File: config.mk
export PLATFORM = ihp-sg13g2
export DESIGN_NAME = bounce_sprite_gfx
export DESIGN_NICKNAME = d
export VERILOG_FILES = /design/src/rtl/bounce_sprite_gfx.sv
export SDC_FILE = /design/constraint.sdc
export NUM_CORES = 1
export LEC_CHECK = 0
export BUFFER_PORTS_ARGS = -buffer_cell sg13g2_buf_2
export CAP_MARGIN = 20
export CORE_MARGIN = 30
export CORE_UTILIZATION = 40
export CTS_CLUSTER_DIAMETER = 80
export DETAILED_ROUTE_END_ITERATION = 10
export MAX_ROUTING_LAYER = Metal4
export PLACE_DENSITY = 0.71
export REMOVE_ABC_BUFFERS = 1
export SLEW_MARGIN = 20
export SYNTH_ARGS = -nofsm -noshare
export SYNTH_HDL_FRONTEND = slang
export SYNTH_SLANG_ARGS = --single-unit
export TNS_END_PERCENT = 50
File: constraint.sdc
create_clock -name vgaclk -period 4.4 [get_ports vgaclk]
set_input_delay 0.44 -clock vgaclk [delete_from_list [all_inputs] [get_ports vgaclk]]
set_output_delay 0.44 -clock vgaclk [all_outputs]
set_load 0.05 [all_outputs]
File: src/rtl/bounce_sprite_gfx.sv
// bounce_sprite_gfx: pixel-colour source for the VGA timing block.
// A BOX_W x BOX_H sprite moves by (DX,DY) once per frame, reflects off the
// visible-area edges and advances its colour on every bounce. All state
// changes happen on the first blanking line, so a frame never tears.
// Colour and address are combinational from hc/vc so they line up with the
// timing block's colour inputs in the same cycle.
module bounce_sprite_gfx #(
  parameter int H_ACTIVE = 640,
  parameter int V_ACTIVE = 480,
  parameter int BOX_W    = 32,
  parameter int BOX_H    = 32,
  parameter int DX       = 2,
  parameter int DY       = 1,
  parameter logic [7:0] BG_COLOR = 8'h03
) (
  input  logic        vgaclk,
  input  logic        rst,
  input  logic [9:0]  hc,
  input  logic [9:0]  vc,
  input  logic        pause,
  output logic [7:0]  color,
  output logic [15:0] addr,
  output logic [9:0]  box_x,
  output logic [9:0]  box_y,
  output logic [15:0] bounce_cnt
);

  // 11-bit working constants so edge compares and sums never wrap.
  localparam logic [10:0] X_LIM = 11'(H_ACTIVE - BOX_W);
  localparam logic [10:0] Y_LIM = 11'(V_ACTIVE - BOX_H);
  localparam logic [10:0] DX_W  = 11'(DX);
  localparam logic [10:0] DY_W  = 11'(DY);
  localparam logic [10:0] BW_W  = 11'(BOX_W);
  localparam logic [10:0] BH_W  = 11'(BOX_H);
  localparam logic [10:0] HA_W  = 11'(H_ACTIVE);
  localparam logic [10:0] VA_W  = 11'(V_ACTIVE);
  localparam logic [9:0]  VTICK = 10'(V_ACTIVE);
  localparam logic [15:0] BW16  = 16'(BOX_W);

  logic [9:0]  box_x_q, box_x_d;
  logic [9:0]  box_y_q, box_y_d;
  logic        dir_x_q, dir_x_d;
  logic        dir_y_q, dir_y_d;
  logic [7:0]  box_color_q, box_color_d;
  logic [15:0] bounce_cnt_q, bounce_cnt_d;

  logic        hit_x_s, hit_y_s, hit_s, tick_s;
  logic [10:0] x_w, y_w, hc_w, vc_w;
  logic        visible_s, inside_s;
  logic [15:0] dx_off_s, dy_off_s, offset_s;

  assign x_w    = {1'b0, box_x_q};
  assign y_w    = {1'b0, box_y_q};
  assign hc_w   = {1'b0, hc};
  assign vc_w   = {1'b0, vc};
  assign tick_s = (hc == 10'd0) && (vc == VTICK);

  // Next position, direction and bounce flags for the coming frame tick.
  always_comb begin
    box_x_d = box_x_q;
    dir_x_d = dir_x_q;
    hit_x_s = 1'b0;
    if (dir_x_q) begin
      if (x_w + DX_W >= X_LIM) begin
        box_x_d = X_LIM[9:0];
        dir_x_d = 1'b0;
        hit_x_s = 1'b1;
      end else begin
        box_x_d = 10'(x_w + DX_W);
      end
    end else begin
      if (x_w <= DX_W) begin
        box_x_d = 10'd0;
        dir_x_d = 1'b1;
        hit_x_s = 1'b1;
      end else begin
        box_x_d = 10'(x_w - DX_W);
      end
    end

    box_y_d = box_y_q;
    dir_y_d = dir_y_q;
    hit_y_s = 1'b0;
    if (dir_y_q) begin
      if (y_w + DY_W >= Y_LIM) begin
        box_y_d = Y_LIM[9:0];
        dir_y_d = 1'b0;
        hit_y_s = 1'b1;
      end else begin
        box_y_d = 10'(y_w + DY_W);
      end
    end else begin
      if (y_w <= DY_W) begin
        box_y_d = 10'd0;
        dir_y_d = 1'b1;
        hit_y_s = 1'b1;
      end else begin
        box_y_d = 10'(y_w - DY_W);
      end
    end

    // A corner hit still counts as a single bounce.
    hit_s = hit_x_s | hit_y_s;
    if (hit_s) begin
      box_color_d = box_color_q + 8'h25;
    end else begin
      box_color_d = box_color_q;
    end
    if (hit_s && (bounce_cnt_q != 16'hFFFF)) begin
      bounce_cnt_d = bounce_cnt_q + 16'd1;
    end else begin
      bounce_cnt_d = bounce_cnt_q;
    end
  end

  // Sprite state: reset wins, otherwise commit only on an unpaused frame tick.
  always_ff @(posedge vgaclk) begin
    if (rst) begin
      box_x_q      <= 10'd0;
      box_y_q      <= 10'd0;
      dir_x_q      <= 1'b1;
      dir_y_q      <= 1'b1;
      box_color_q  <= 8'hE0;
      bounce_cnt_q <= 16'd0;
    end else if (tick_s && !pause) begin
      box_x_q      <= box_x_d;
      box_y_q      <= box_y_d;
      dir_x_q      <= dir_x_d;
      dir_y_q      <= dir_y_d;
      box_color_q  <= box_color_d;
      bounce_cnt_q <= bounce_cnt_d;
    end else begin
      box_x_q      <= box_x_q;
      box_y_q      <= box_y_q;
      dir_x_q      <= dir_x_q;
      dir_y_q      <= dir_y_q;
      box_color_q  <= box_color_q;
      bounce_cnt_q <= bounce_cnt_q;
    end
  end

  // Zero-latency pixel path: box colour, background, or black in blanking.
  always_comb begin
    visible_s = (hc_w < HA_W) && (vc_w < VA_W);
    inside_s  = visible_s && (hc_w >= x_w) && (hc_w < x_w + BW_W)
                          && (vc_w >= y_w) && (vc_w < y_w + BH_W);
    dx_off_s  = {6'd0, hc} - {6'd0, box_x_q};
    dy_off_s  = {6'd0, vc} - {6'd0, box_y_q};
    offset_s  = dy_off_s * BW16 + dx_off_s;
    if (inside_s) begin
      color = box_color_q;
      addr  = offset_s;
    end else if (visible_s) begin
      color = BG_COLOR;
      addr  = 16'h0000;
    end else begin
      color = 8'h00;
      addr  = 16'h0000;
    end
  end

  assign box_x      = box_x_q;
  assign box_y      = box_y_q;
  assign bounce_cnt = bounce_cnt_q;

endmodule

File: ihp-sg13g2_excerpts/config.mk
# Some lines of ihp-sg13g2/config.mk
# A value set with ?= is a default, which the design's own settings replace.
export DONT_USE_CELLS += \
sg13g2_lgcp_1 \
sg13g2_sighold \
sg13g2_slgcp_1 \
sg13g2_dfrbp_2
export IO_PLACER_V ?= Metal2
export IO_PLACER_H ?= Metal3
export CORE_MARGIN ?= 17.5
export PLACE_DENSITY ?= 0.65
export MIN_ROUTING_LAYER    ?= Metal2
export MAX_ROUTING_LAYER    ?= Metal5
File: ihp-sg13g2_excerpts/tech.lef
# Some lines of ihp-sg13g2/lef/sg13g2_tech.lef
LAYER Metal2
  TYPE ROUTING ;
  DIRECTION VERTICAL ;
  PITCH 0.48 ;
  WIDTH 0.20 ;
END Metal2
LAYER Metal3
  TYPE ROUTING ;
  DIRECTION HORIZONTAL ;
  PITCH 0.42 ;
  WIDTH 0.20 ;
END Metal3
LAYER Metal4
  TYPE ROUTING ;
  DIRECTION VERTICAL ;
  PITCH 0.48 ;
  WIDTH 0.20 ;
END Metal4
LAYER Metal5
  TYPE ROUTING ;
  DIRECTION HORIZONTAL ;
  PITCH 0.42 ;
  WIDTH 0.20 ;
END Metal5
# Some lines of ihp-sg13g2/lef/sg13g2_stdcell.lef
SITE CoreSite
  CLASS CORE ;
  SIZE 0.48 BY 3.78 ;
END CoreSite
File: ihp-sg13g2_excerpts/setRC.tcl
# Some lines of ihp-sg13g2/setRC.tcl
# kohm/um and pF/um, for estimates until the routed wires are extracted.
set_layer_rc -layer Metal2 -resistance 2.53519E-03 -capacitance 1.69121E-04
set_layer_rc -layer Metal3 -resistance 1.54329E-03 -capacitance 1.82832E-04
set_layer_rc -layer Metal4 -resistance 6.31424E-04 -capacitance 1.66454E-04
set_layer_rc -layer Metal5 -resistance 6.84051E-04 -capacitance 8.57431E-05
set_wire_rc -signal -resistance 2.07259E-03 -capacitance 1.73072E-04
set_wire_rc -clock -resistance 2.48603E-03 -capacitance 1.44812E-04
File: ihp-sg13g2_excerpts/cells.lib
/* An excerpt, not the whole library; the values are those that the flow read. Cells: for some kinds
   of gate, the type with the most instances after synthesis of the first run. It also covers part
   of the worst setup path after layout of the first run. Delay tables are given for some arcs of
   that path. Of an arc's conditions, only those that set its delay on the path are kept. Other
   cells, attributes and tables are omitted. */
/* ihp-sg13g2/lib/sg13g2_stdcell_typ_1p20V_25C.lib */
library (sg13g2_stdcell_typ_1p20V_25C) {
  delay_model : table_lookup;
  capacitive_load_unit (1,pf);
  leakage_power_unit : "1pW";
  time_unit : "1ns";
  voltage_unit : "1V";
  input_threshold_pct_fall : 50;
  input_threshold_pct_rise : 50;
  nom_temperature : 25;
  nom_voltage : 1.2;
  output_threshold_pct_fall : 50;
  output_threshold_pct_rise : 50;
  slew_lower_threshold_pct_fall : 20;
  slew_lower_threshold_pct_rise : 20;
  slew_upper_threshold_pct_fall : 80;
  slew_upper_threshold_pct_rise : 80;
  operating_conditions (sg13g2_stdcell_typ_1p20V_25C) {
    process : 1;
    temperature : 25;
    voltage : 1.2;
  }
  lu_table_template (TIMING_DELAY_7x7ds1) {
    variable_1 : input_net_transition;
    variable_2 : total_output_net_capacitance;
  }
  cell (sg13g2_a21oi_1) {
    area : 9.072;
    cell_leakage_power : 114.477;
    pin (Y) {
      direction : "output";
      function : "!((A1*A2)+B1)";
    }
    pin (A1) {
      direction : "input";
      capacitance : 0.00301392;
    }
    pin (A2) {
      direction : "input";
      capacitance : 0.00304949;
    }
    pin (B1) {
      direction : "input";
      capacitance : 0.00287829;
    }
  }
  cell (sg13g2_a221oi_1) {
    area : 14.5152;
    pin (Y) {
      direction : "output";
      function : "!((A1*A2)+(B1*B2)+C1)";
      timing () {
        related_pin : "B2";
        timing_sense : negative_unate;
        timing_type : combinational;
        when : "(A1 * !A2 * B1 * !C1)";
        cell_rise (TIMING_DELAY_7x7ds1) {
          index_1 ("0.0186, 0.0966, 0.174, 0.3294, 0.6408, 1.263, 2.5074");
          index_2 ("0.001, 0.0234, 0.039, 0.0648, 0.108, 0.18, 0.3");
          values ( \
            "0.107336, 0.3069, 0.444153, 0.670791, 1.05023, 1.68157, 2.73412", \
            "0.136267, 0.33759, 0.475176, 0.70241, 1.08132, 1.71433, 2.76564", \
            "0.157489, 0.364341, 0.502094, 0.729024, 1.10886, 1.74051, 2.79396", \
            "0.190059, 0.415989, 0.55627, 0.784059, 1.16386, 1.79589, 2.8489", \
            "0.23475, 0.5061, 0.657984, 0.894278, 1.27707, 1.90975, 2.9628", \
            "0.292029, 0.639331, 0.81966, 1.08393, 1.48967, 2.13348, 3.18669", \
            "0.375875, 0.83052, 1.06028, 1.38107, 1.84952, 2.54799, 3.6347" \
          );
        }
      }
    }
    pin (A1) {
      direction : "input";
      capacitance : 0.00296655;
    }
    pin (A2) {
      direction : "input";
      capacitance : 0.00300247;
    }
    pin (B1) {
      direction : "input";
      capacitance : 0.00292453;
    }
    pin (B2) {
      direction : "input";
      capacitance : 0.00302059;
    }
    pin (C1) {
      direction : "input";
      capacitance : 0.0028559;
    }
  }
  cell (sg13g2_buf_1) {
    area : 7.2576;
    pin (X) {
      direction : "output";
      function : "A";
      timing () {
        related_pin : "A";
        timing_sense : positive_unate;
        timing_type : combinational;
        cell_fall (TIMING_DELAY_7x7ds1) {
          index_1 ("0.0186, 0.0966, 0.174, 0.3294, 0.6408, 1.263, 2.5074");
          index_2 ("0.001, 0.0234, 0.039, 0.0648, 0.108, 0.18, 0.3");
          values ( \
            "0.0526983, 0.107891, 0.142774, 0.200168, 0.296146, 0.455843, 0.722237", \
            "0.0854813, 0.142136, 0.177085, 0.234525, 0.330515, 0.491617, 0.756459", \
            "0.105421, 0.163464, 0.198522, 0.256115, 0.352066, 0.511884, 0.778005", \
            "0.132725, 0.194589, 0.229552, 0.287209, 0.383192, 0.54323, 0.809102", \
            "0.16867, 0.237272, 0.27227, 0.32979, 0.425438, 0.585066, 0.851331", \
            "0.212305, 0.292907, 0.329177, 0.387075, 0.482603, 0.641712, 0.908017", \
            "0.262584, 0.362418, 0.402889, 0.463657, 0.559591, 0.719389, 0.985341" \
          );
        }
      }
    }
    pin (A) {
      direction : "input";
      capacitance : 0.00226339;
    }
  }
  cell (sg13g2_dfrbpq_1) {
    area : 48.9888;
    cell_leakage_power : 510.516;
    pin (Q) {
      direction : "output";
      function : "IQ";
    }
    pin (CLK) {
      direction : "input";
      capacitance : 0.00276968;
    }
    pin (D) {
      direction : "input";
      capacitance : 0.00141962;
    }
    pin (RESET_B) {
      direction : "input";
      capacitance : 0.00508666;
    }
    ff (IQ,IQN) {
      clear : "RESET_B'";
      clocked_on : "CLK";
      next_state : "D";
    }
  }
  cell (sg13g2_nor2_1) {
    area : 7.2576;
    cell_leakage_power : 82.9235;
    pin (Y) {
      direction : "output";
      function : "!(A+B)";
    }
    pin (A) {
      direction : "input";
      capacitance : 0.00304068;
    }
    pin (B) {
      direction : "input";
      capacitance : 0.00291906;
    }
  }
  cell (sg13g2_o21ai_1) {
    area : 9.072;
    cell_leakage_power : 126.64;
    pin (Y) {
      direction : "output";
      function : "!((A1+A2)*B1)";
    }
    pin (A1) {
      direction : "input";
      capacitance : 0.00337155;
    }
    pin (A2) {
      direction : "input";
      capacitance : 0.0033406;
    }
    pin (B1) {
      direction : "input";
      capacitance : 0.00320963;
    }
  }
}
# Use of the excerpt's cells after synthesis of the first run

Instances and area:

| library cell     | number | area (um2) |
|---|---|---|
| nor2_1           | 70     | 508.0 |
| a21oi_1          | 50     | 453.6 |
| o21ai_1          | 50     | 453.6 |
| dfrbpq_1         | 45     | 2204.5 |
| buf_1            | 41     | 297.6 |
| a221oi_1         | 16     | 232.2 |
| other types (30) | 334    | 3454.1 |
| total            | 606    | 7603.7 |

# Cell delays on the worst setup path of the routed design of the first run

With extracted wires. A load is pins plus wire; the timer also models wire resistance, so a delay can differ from the table's value at that load.

Kind: register -> output
Clock arrival at the launching flip-flop: 0.2288 ns

Arcs:

| library cell | arc      | edge in and out | wire delay to the input (ns) | input transition (ns) | load (pF) | cell delay (ns) | arrival at the output (ns) |
|---|---|---|---|---|---|---|---|
| dfrbpq_1     | CLK to Q | rise to fall    | 0.0000                       | 0.0464                | 0.0241    | 0.2240          | 0.4528 |
| nor2b_2      | B_N to Y | fall to fall    | 0.0003                       | 0.0799                | 0.0155    | 0.1180          | 0.5711 |
| a221oi_1     | B2 to Y  | fall to rise    | 0.0002                       | 0.0412                | 0.0248    | 0.3280          | 0.8994 |
| o21ai_1      | A2 to Y  | rise to fall    | 0.0003                       | 0.3622                | 0.0188    | 0.2188          | 1.1184 |
| nand3_1      | B to Y   | fall to rise    | 0.0002                       | 0.1682                | 0.0037    | 0.0826          | 1.2013 |
| and4_1       | C to X   | rise to rise    | 0.0000                       | 0.0600                | 0.0293    | 0.2510          | 1.4523 |
| a21o_1       | A2 to X  | rise to rise    | 0.0004                       | 0.1359                | 0.0054    | 0.1442          | 1.5969 |
| a22oi_1      | B2 to Y  | rise to fall    | 0.0000                       | 0.0380                | 0.0089    | 0.0753          | 1.6723 |
| or3_1        | C to X   | fall to fall    | 0.0000                       | 0.0852                | 0.0274    | 0.2220          | 1.8943 |
| buf_1        | A to X   | fall to fall    | 0.0000                       | 0.1043                | 0.0410    | 0.1830          | 2.0773 |
| nor2_1       | A to Y   | fall to rise    | 0.0013                       | 0.1322                | 0.0063    | 0.1056          | 2.1842 |
| buf_2        | A to X   | rise to rise    | 0.0001                       | 0.0783                | 0.0553    | 0.1670          | 2.3514 |

Arrival: 2.3523 ns
Data required time: 3.9600 ns
Path slack: 1.6077 ns

==> impl_metrics.toml, run 1 <==
[synth]
yosys-top-cells-area = "dfrbpq_1 29%, nor2_1 6.7%, a21oi_1 6.0%"
ys_top_cells_by_count = "70 x nor2_1, 50 x a21oi_1, 50 x o21ai_1"
synth_top_area_cell = "dfrbpq_1"
syn_avg_cell_area_um2 = 12.5
yosys.area.top_type_share_pct = 29.0
yosys_most_used_dff = "dfrbpq_1"
ys_seq_area_share_pct = 29.0
synthesis.area_um2 = 7600
synth_seq_cells = 45
yosysWarnings = 1
synth.most_common_cell = "nor2_1"
yosysUniqueCellTypes = 36
synthCells = 606

[worst_hold_path]
hp-class = "reg -> reg"

[global_route]
grt_pass1_vias = 4322
antenna_found_initial = 0
grtUsageTotal_pct = 8.18
grt_first_pass_wirelength_mm = 27.3
grt_max_degree = 9
overflow = 0

[outcome]
outcome = "finished clean"

[timing]
whs_ns = 0.330
worst_clock_skew_ns = 0.00648
setup_violations = 0
rsz0062_at_grt = "false"
fin_crit_ns = 2.79
slew_violations = 0
max_freq_mhz = 358
finalHoldViolations = 0
max_slew_margin_pct = 78.5
final.period_utilization_pct = 63.5
drv_fanout = 0
finalSetupTns_ns = 0
worst_pin_slew_ns = 0.538

[setup_path]
worstPathRequired_ns = 3.96
arrival_ns = 2.35
critPathMaxFanout = 8
critical_path_class = "reg -> out"
rrSetupSlack_ns = 2.03
worst_setup_path_start_kind = "flop"
end_kind = "primary output"

[cts]
clk_pin_slew_ns = 0.05
cts-htree-levels = 3
cts_resized = 0
hold_buffers = 0
cts_made_buffers = 9
postCtsSetupBuffers = 0
clockBufferDepth = 2
clock-sinks = 45
tritoncts = "built"
root_buffer = "buf_4"
clk_latency_ns = 0.23

[detailed_routing]
drtAntennaViolNets = 0
via_count = 4398
drc_errors = 0
viasPerCell = 6.05
drt-initial-drc-count = 230
wl_metal2_mm = 8.82
wirelength_mm = 17.5
wl_per_cell_um = 24.1
metal4_length_um = 635
drt-pass1-iter-count = 5
wl_metal3_mm = 8.04

[place]
gp_routability_congestion = 0.679
portBuffers = 75
dpl.hpwl_mm = 14.4
place_area_um2 = 8440

[power]
total_power_uw = 785
p_per_area_nw_per_um2 = 91.5
vdd_drop_max_v = 0.00118
cellLeakagePower_uw = 0.655

[floorplanning]
core_um2 = 18700
die_x_um = 198
num_rows = 36
die_y_um = 198
die_area_um2 = 39200
top_level_ports = 83
start_util_pct = 40.7
n_tap_cell = 0

[flow_run]
max-cap-violations = 0

[layout]
multi_input_area_um2 = 4740
final_area_um2 = 8590
drive_gt1_share_pct = 12.5
nets = 749
regArea_um2 = 2200
diodes = 0
area.growth.synth_to_final_pct = 12.9
nFillCells = 1192
==> worst paths after layout <==
kind | start | endpoint | cells after the start
hold reg to reg | bounce_cnt[14] | bounce_cnt[14] | 2
hold / removal | bounce_cnt[14] | bounce_cnt[14] | 2
setup reg to reg | box_x[4] | bounce_cnt[9] | 11
setup / recovery | box_x[1] | addr[1] | 11
==> worst max-delay path: stages, from the launching register on <==
cell	delay, ns
dfrbpq_1	0.22
nor2b_2	0.12
a221oi_1	0.33
o21ai_1	0.22
nand3_1	0.08
and4_1	0.25
a21o_1	0.14
a22oi_1	0.08
or3_1	0.22
buf_1	0.18
nor2_1	0.11
buf_2	0.17
==> where the power goes <==
| group | switching, µW | internal [µW] |
|---|---|---|
| logic | 42.5 | 23.2 |
| registers | 0.0000498 | 544 |
| clock network | 97.2 | 77.4 |
| total | 140 | 645 |
==> cell type report <==
| cell class | instances | share of cell area, % |
|---|---|---|
| inverter | 26 | 1.65 |
| clock inverter | 3 | 0.190 |
| sequential | 45 | 25.7 |
| timing repair buffer | 116 | 11.4 |
| tie | 52 | 4.40 |
| clock buffer | 9 | 1.52 |
| multi-input combinational | 476 | 55.2 |
==> stage by stage <==
step | std cells | util, % | setup WS [ns]
after floorplan | 599 | - | 1.85
after global placement | 715 | 45.2 | 1.73
after detailed placement | 715 | 45.2 | 1.62
after CTS | 727 | 46.0 | 1.58
after global routing | 727 | 46.0 | 1.37
final | 727 | 46.0 | 1.61
==> registers in the layout (all words and copies together) (netlist names) <==
register and flops:
bounce_cnt 16, box_y 10, box_x 9, box_color_q 8
dir_x_q 1, dir_y_q 1
==> logic make-up after synthesis <==
kind of cell / Yosys count / synth area share, %
compound gates: 141 / 18.8
xor+xnor: 49 / 9.35
buf+inv: 83 / 8.52
flops: 45 / 29.0
mux: 3 / 0.716
other cells: 2 / 0.191
simple gates: 283 / 33.4
==> metal layers <==
layer	global-route usage [%]	vias up	share of wire (%)
Metal3	9.51	118	46
Metal5	-	-	0
Metal1	-	2287	-
Metal2	14.6	1993	50
Metal4	0.0452	0	3.6
==> placed cells by master (no fill, tap or decap), types with 21 or more instances in the layout <==
cell type / n
a21oi_1: 50
and2_1: 21
buf_1: 41
buf_2: 75
dfrbpq_1: 45
inv_1: 29
nand2_1: 39
nand2b_1: 22
nand3_1: 27
nor2_1: 70
nor3_1: 27
o21ai_1: 50
tiehi: 45
xnor2_1: 28
xor2_1: 21
(Power assumes the default switching activity.)
==> run 2, diff against run 1 <==
Settings changed: ABC_AREA set to 1.
Clock period 4.4 ns to 2.6 ns, I/O delays scaled along.
==> run 2 against run 1 <==
Against the previous run: cell count rose by 2.5%; synthesized cell count up 1.5%; largest power group unchanged; clock skew rose by 0.0027 ns; routed wire length fell by 4.8%; sequential cell count unchanged; clock-buffer cell count stayed put; area after synthesis is 4.9% lower; critical endpoint is now addr[5].
==> impl_metrics.toml, run 2 <==
[cts]
hold_buffers = 0
root_buffer = "buf_4"
clk_latency_ns = 0.24
clk_pin_slew_ns = 0.05
clock-sinks = 45
clockBufferDepth = 2
tritoncts = "built"
cts-htree-levels = 3
cts_resized = 0
postCtsSetupBuffers = 0
cts_made_buffers = 9

[place]
dpl.hpwl_mm = 14.2
dp_cells = 733
portBuffers = 75
gp_routability_congestion = 0.678

[power]
switching_share_pct = 17.8
seq_power_share_pct = 69.5
internal_power_uw = 1090
power_frac_comb_pct = 8.2
vdd_drop_max_v = 0.00188
cellLeakagePower_uw = 0.612
power_frac_clock_pct = 22.4
power.switching_uw = 237
p_per_area_nw_per_um2 = 160

[detailed_routing]
drc_errors = 0
wirelength_mm = 16.6
drtAntennaViolNets = 0
viasPerCell = 5.56
drt-initial-drc-count = 156
via_count = 4139
wl_per_cell_um = 22.3
drt-pass1-iter-count = 4

[layout]
final_util_pct = 46.8
regArea_um2 = 2210
multi_input_area_um2 = 4200
layout_commonest_cell = "inv_1"
final_cell_mix = "99 x inv_1, 92 x nand2_1, 78 x nor2_1, 75 x buf_2, 47 x nand3_1"
nFillCells = 1134
stdcell_count = 745
nets = 767
drive_gt1_share_pct = 17.9
diodes = 0
largest_reg_flops = 16
area.growth.synth_to_final_pct = 14.7

[floorplanning]
start_util_pct = 40.8
die_x_um = 194
num_rows = 35
die_area_um2 = 37800
die_y_um = 194
core_um2 = 17700
n_tap_cell = 0
top_level_ports = 83

[setup_path]
end_kind = "primary output"
critPathMaxFanout = 8
rrSetupSlack_ns = 0.42
critical_path_class = "reg -> out"
worstPathRequired_ns = 2.34
r2r_end = "bounce_cnt[5]"
arrival_ns = 2.06
worst_setup_path_start_kind = "flop"
worst-r2r-cell-count = 17
endpoint = "addr[5]"
r2r-start = "box_y[0]"
startpoint = "box_x[5]"

[global_route]
grt_max_degree = 9
grt_first_pass_wirelength_mm = 26.0
grtUsageTotal_pct = 8.05
overflow = 0
antenna_found_initial = 0
grt_pass1_vias = 4083

[synth]
yosys_most_used_dff = "dfrbpq_1"
synth_top_area_cell = "dfrbpq_1"
synth_seq_cells = 45
ys_seq_area_share_pct = 30.5
yosysWarnings = 1
syn_avg_cell_area_um2 = 11.8
synthesis.area_um2 = 7230
yosys.area.top_type_share_pct = 30.5
yosys-top-cells-area = "dfrbpq_1 30%, nand2_1 9.3%, nor2_1 7.8%"
ys_top_cells_by_count = "96 x inv_1, 93 x nand2_1, 78 x nor2_1"
synthCells = 615
synth.most_common_cell = "inv_1"
yosysUniqueCellTypes = 35

[timing]
worst_pin_slew_ns = 0.260
drv_fanout = 0
finalHoldViolations = 0
slew_violations = 0
fin_crit_ns = 2.32
worst_clock_skew_ns = 0.00919
final.period_utilization_pct = 89.4
max_freq_mhz = 430
finalSetupTns_ns = 0
rsz0062_at_grt = "false"
setup_violations = 0
max_slew_margin_pct = 89.6

[flow_run]
max-cap-violations = 0

[outcome]
outcome = "finished clean"

[worst_hold_path]
hp-class = "in -> reg"
==> run 2: critical path, cell delays in order, from the launching register on <==
cell and delay, ns:
dfrbpq_1 0.27, nand2_1 0.15, nor2_1 0.17, nand2_1 0.13
inv_1 0.07, nor2_1 0.04, nor4_1 0.15, inv_1 0.05
a21oi_1 0.10, nand2_1 0.07, nor2b_1 0.08, nand2_2 0.08
buf_1 0.17, nor3_1 0.13, buf_2 0.18
==> run 2: cells by family (layout without fill, tap and decap cells) <==
group	after synthesis	in the layout	share of synthesized area (%)
other	2	52	0.201
buffers and inverters	124	204	11.3
xor gates and xnor gates	39	39	7.83
AOI/OAI and AO/OA	96	96	14.1
DFF	45	45	30.5
and+or+nand+nor	309	309	36.1
==> run 2: routing by layer <==
metal	share of wire (%)	GRT usage, %	vias up	wire length (µm)
Metal1	-	-	2206	-
Metal4	5.1	0.195	0	841
Metal5	0	-	-	0
Metal3	46	9.51	137	7650
Metal2	49	14.0	1796	8150
==> run 2: metrics by stage <==
stage | total power (µW) | area, µm² | setup slack, ns | hold slack [ns]
finish | 1330 | 8290 | 0.277 | 0.219
global route | 1380 | 8290 | 0.0207 | 0.192
CTS | 1340 | 8290 | 0.168 | 0.211
detailed placement | 1040 | 8140 | 0.346 | 0.279
global placement | 1040 | 8140 | 0.426 | 0.281
floorplan | 1000 | 7320 | 0.360 | 0.264
==> run 2: worst min path at each step <==
| stage | start | cells past startpoint | slack (ns) | to |
|---|---|---|---|---|
| floorplan | box_color_q[3] | 2 | 0.26 | box_color_q[3] |
| global placement | box_color_q[3] | 2 | 0.28 | box_color_q[3] |
| detailed placement | box_color_q[3] | 2 | 0.28 | box_color_q[3] |
| CTS | rst | 2 | 0.21 | bounce_cnt[11] |
| global route | rst | 2 | 0.19 | bounce_cnt[11] |
| finish | rst | 2 | 0.22 | bounce_cnt[11] |
==> run 2: final cells by class <==
cell class	instances	area share [%]
Tie cell	52	4.55
Clock inverter	3	0.197
Timing Repair Buffer	94	9.87
Multi-Input combinational cell	444	50.6
Sequential cell	45	26.6
Clock buffer	9	1.58
Inverter	98	6.61
==> run 2: power by group through the flow <==
stage                     Clock, µW  Sequential, µW  Combinational, µW
after floorplan                   0             934               69.2
after global placement            0             934                104
after detailed placement          0             934                106
after CTS                       312             920                107
after global routing            339             919                120
final                           296             921                108
==> run 3, diff against run 2 <==
==> constraint.sdc (replaced) <==
create_clock -name vgaclk -period 2.6 [get_ports vgaclk]
set_input_delay 0.13 -clock vgaclk [delete_from_list [all_inputs] [get_ports vgaclk]]
set_output_delay 0.13 -clock vgaclk [all_outputs]
set_load 0.05 [all_outputs]
==> run 3 against run 2 <==
Against the previous run: via count fell by 1.1%; maximum frequency rose by 2.9%; cell area barely moved; register-to-register slack improved by 0.09 ns; global-route usage fell by 0.25 points; largest power group unchanged; critical path depth rose by 3; power fell by 0.82%; largest cell class unchanged; critical endpoint unchanged; highest routed layer unchanged.
==> impl_metrics.toml, run 3 (synthesis gave the netlist of run 2 again) <==
[outcome]
outcome = "finished clean"

[setup_path]
arrival_ns = 2.13
critPathMaxFanout = 8
worstPathRequired_ns = 2.47
end_kind = "primary output"
critical_path_class = "reg -> out"
worst_setup_path_start_kind = "flop"

[place]
portBuffers = 75
gp_routability_congestion = 0.680
dp_cells = 733
dpl_worst_slack_ns = 0.511
dpl.hpwl_mm = 13.8

[cts]
cts_resized = 0
tritoncts = "built"
hold_buffers = 0
cts-htree-levels = 3
cts_made_buffers = 9
root_buffer = "buf_4"
clock-sinks = 45
clk_pin_slew_ns = 0.05
postCtsSetupBuffers = 0
clk_latency_ns = 0.23
clockBufferDepth = 2

[detailed_routing]
drc_errors = 0
wl_per_cell_um = 21.6
via_count = 4093
drt-pass1-iter-count = 4
viasPerCell = 5.49
drtAntennaViolNets = 0
drt-initial-drc-count = 234
wirelength_mm = 16.1

[timing]
rsz0062_at_grt = "false"
max_freq_mhz = 443
finalHoldViolations = 0
finalSetupTns_ns = 0
setup_violations = 0
drv_fanout = 0
max_slew_margin_pct = 89.8
final.period_utilization_pct = 86.8
setup_slack_ns = 0.343
worst_pin_slew_ns = 0.257
fin_crit_ns = 2.26
worst_clock_skew_ns = 0.00463
slew_violations = 0

[global_route]
overflow = 0
grt_pass1_vias = 4092
grtUsageTotal_pct = 7.80
grt_first_pass_wirelength_mm = 25.4
antenna_found_initial = 0
grt_max_degree = 9

[power]
total_power_uw = 1320
cellLeakagePower_uw = 0.610
p_per_area_nw_per_um2 = 159
vdd_drop_max_v = 0.00323

[flow_run]
max-cap-violations = 0

[floorplanning]
num_rows = 35
die_area_um2 = 37800
top_level_ports = 83
die_x_um = 194
start_util_pct = 40.8
core_um2 = 17700
die_y_um = 194
n_tap_cell = 0

[layout]
regArea_um2 = 2210
diodes = 0
drive_gt1_share_pct = 17.9
area.growth.synth_to_final_pct = 14.7
largest_reg_flops = 16
final_util_pct = 46.8
stdcell_count = 745
nets = 767
layout_commonest_cell = "inv_1"
final_cell_mix = "99 x inv_1, 93 x nand2_1, 78 x nor2_1, 76 x buf_2, 47 x nand3_1"
multi_input_area_um2 = 4190
nFillCells = 1144

[worst_hold_path]
hp-class = "in -> reg"
-- run 3: worst max-delay path, cell delays in order (launching register included) --
cell and delay [ns]:
dfrbpq_1 0.27, inv_1 0.09, nor2_1 0.07, inv_1 0.06
a21oi_1 0.12, nand2_1 0.09, nand3_1 0.07, nand3_1 0.14
nand3_1 0.07, nand2_1 0.06, nand2_1 0.04, nand2_1 0.06
nand2_1 0.07, nor2b_1 0.13, nand2_2 0.09, buf_1 0.17
nor3_1 0.12, buf_2 0.18
-- run 3: area by class of cell --
type | instances | area share, %
sequential | 45 | 26.6
clock buffer | 9 | 1.58
inverter | 98 | 6.61
timing repair buffer | 94 | 9.89
tie | 52 | 4.55
multi-input combinational | 444 | 50.6
clock inverter | 3 | 0.197
-- run 3: final timing paths --
check / start / end / slack (ns) / cells past startpoint
setup / recovery: box_y[0] / addr[5] / 0.34 / 17
hold / removal: rst / bounce_cnt[9] / 0.1 / 2
setup reg to reg: box_y[7] / bounce_cnt[2] / 0.51 / 15
hold reg to reg: box_color_q[2] / box_color_q[2] / 0.31 / 2
-- run 3: layer usage --
| metal | wire [µm] | global-route usage, % | vias to the layer above |
|---|---|---|---|
| Metal5 | 0 | - | - |
| Metal4 | 551 | 0.0460 | 0 |
| Metal3 | 7650 | 9.72 | 117 |
| Metal2 | 7870 | 13.1 | 1775 |
| Metal1 | - | - | 2201 |
-- run 3: stage by stage --
step           hold WS (ns)  area, µm²
2_1_floorplan         0.180       7320
3_3_place_gp          0.287       8140
3_5_place_dp          0.297       8140
4_1_cts              0.0827       8290
5_1_grt              0.0773       8290
6_report             0.0981       8290
-- run 3: where the power goes --
part / switching [µW] / internal [µW]
Clock: 154 / 131
Combinational: 71.5 / 36.5
Sequential: 0.000282 / 922
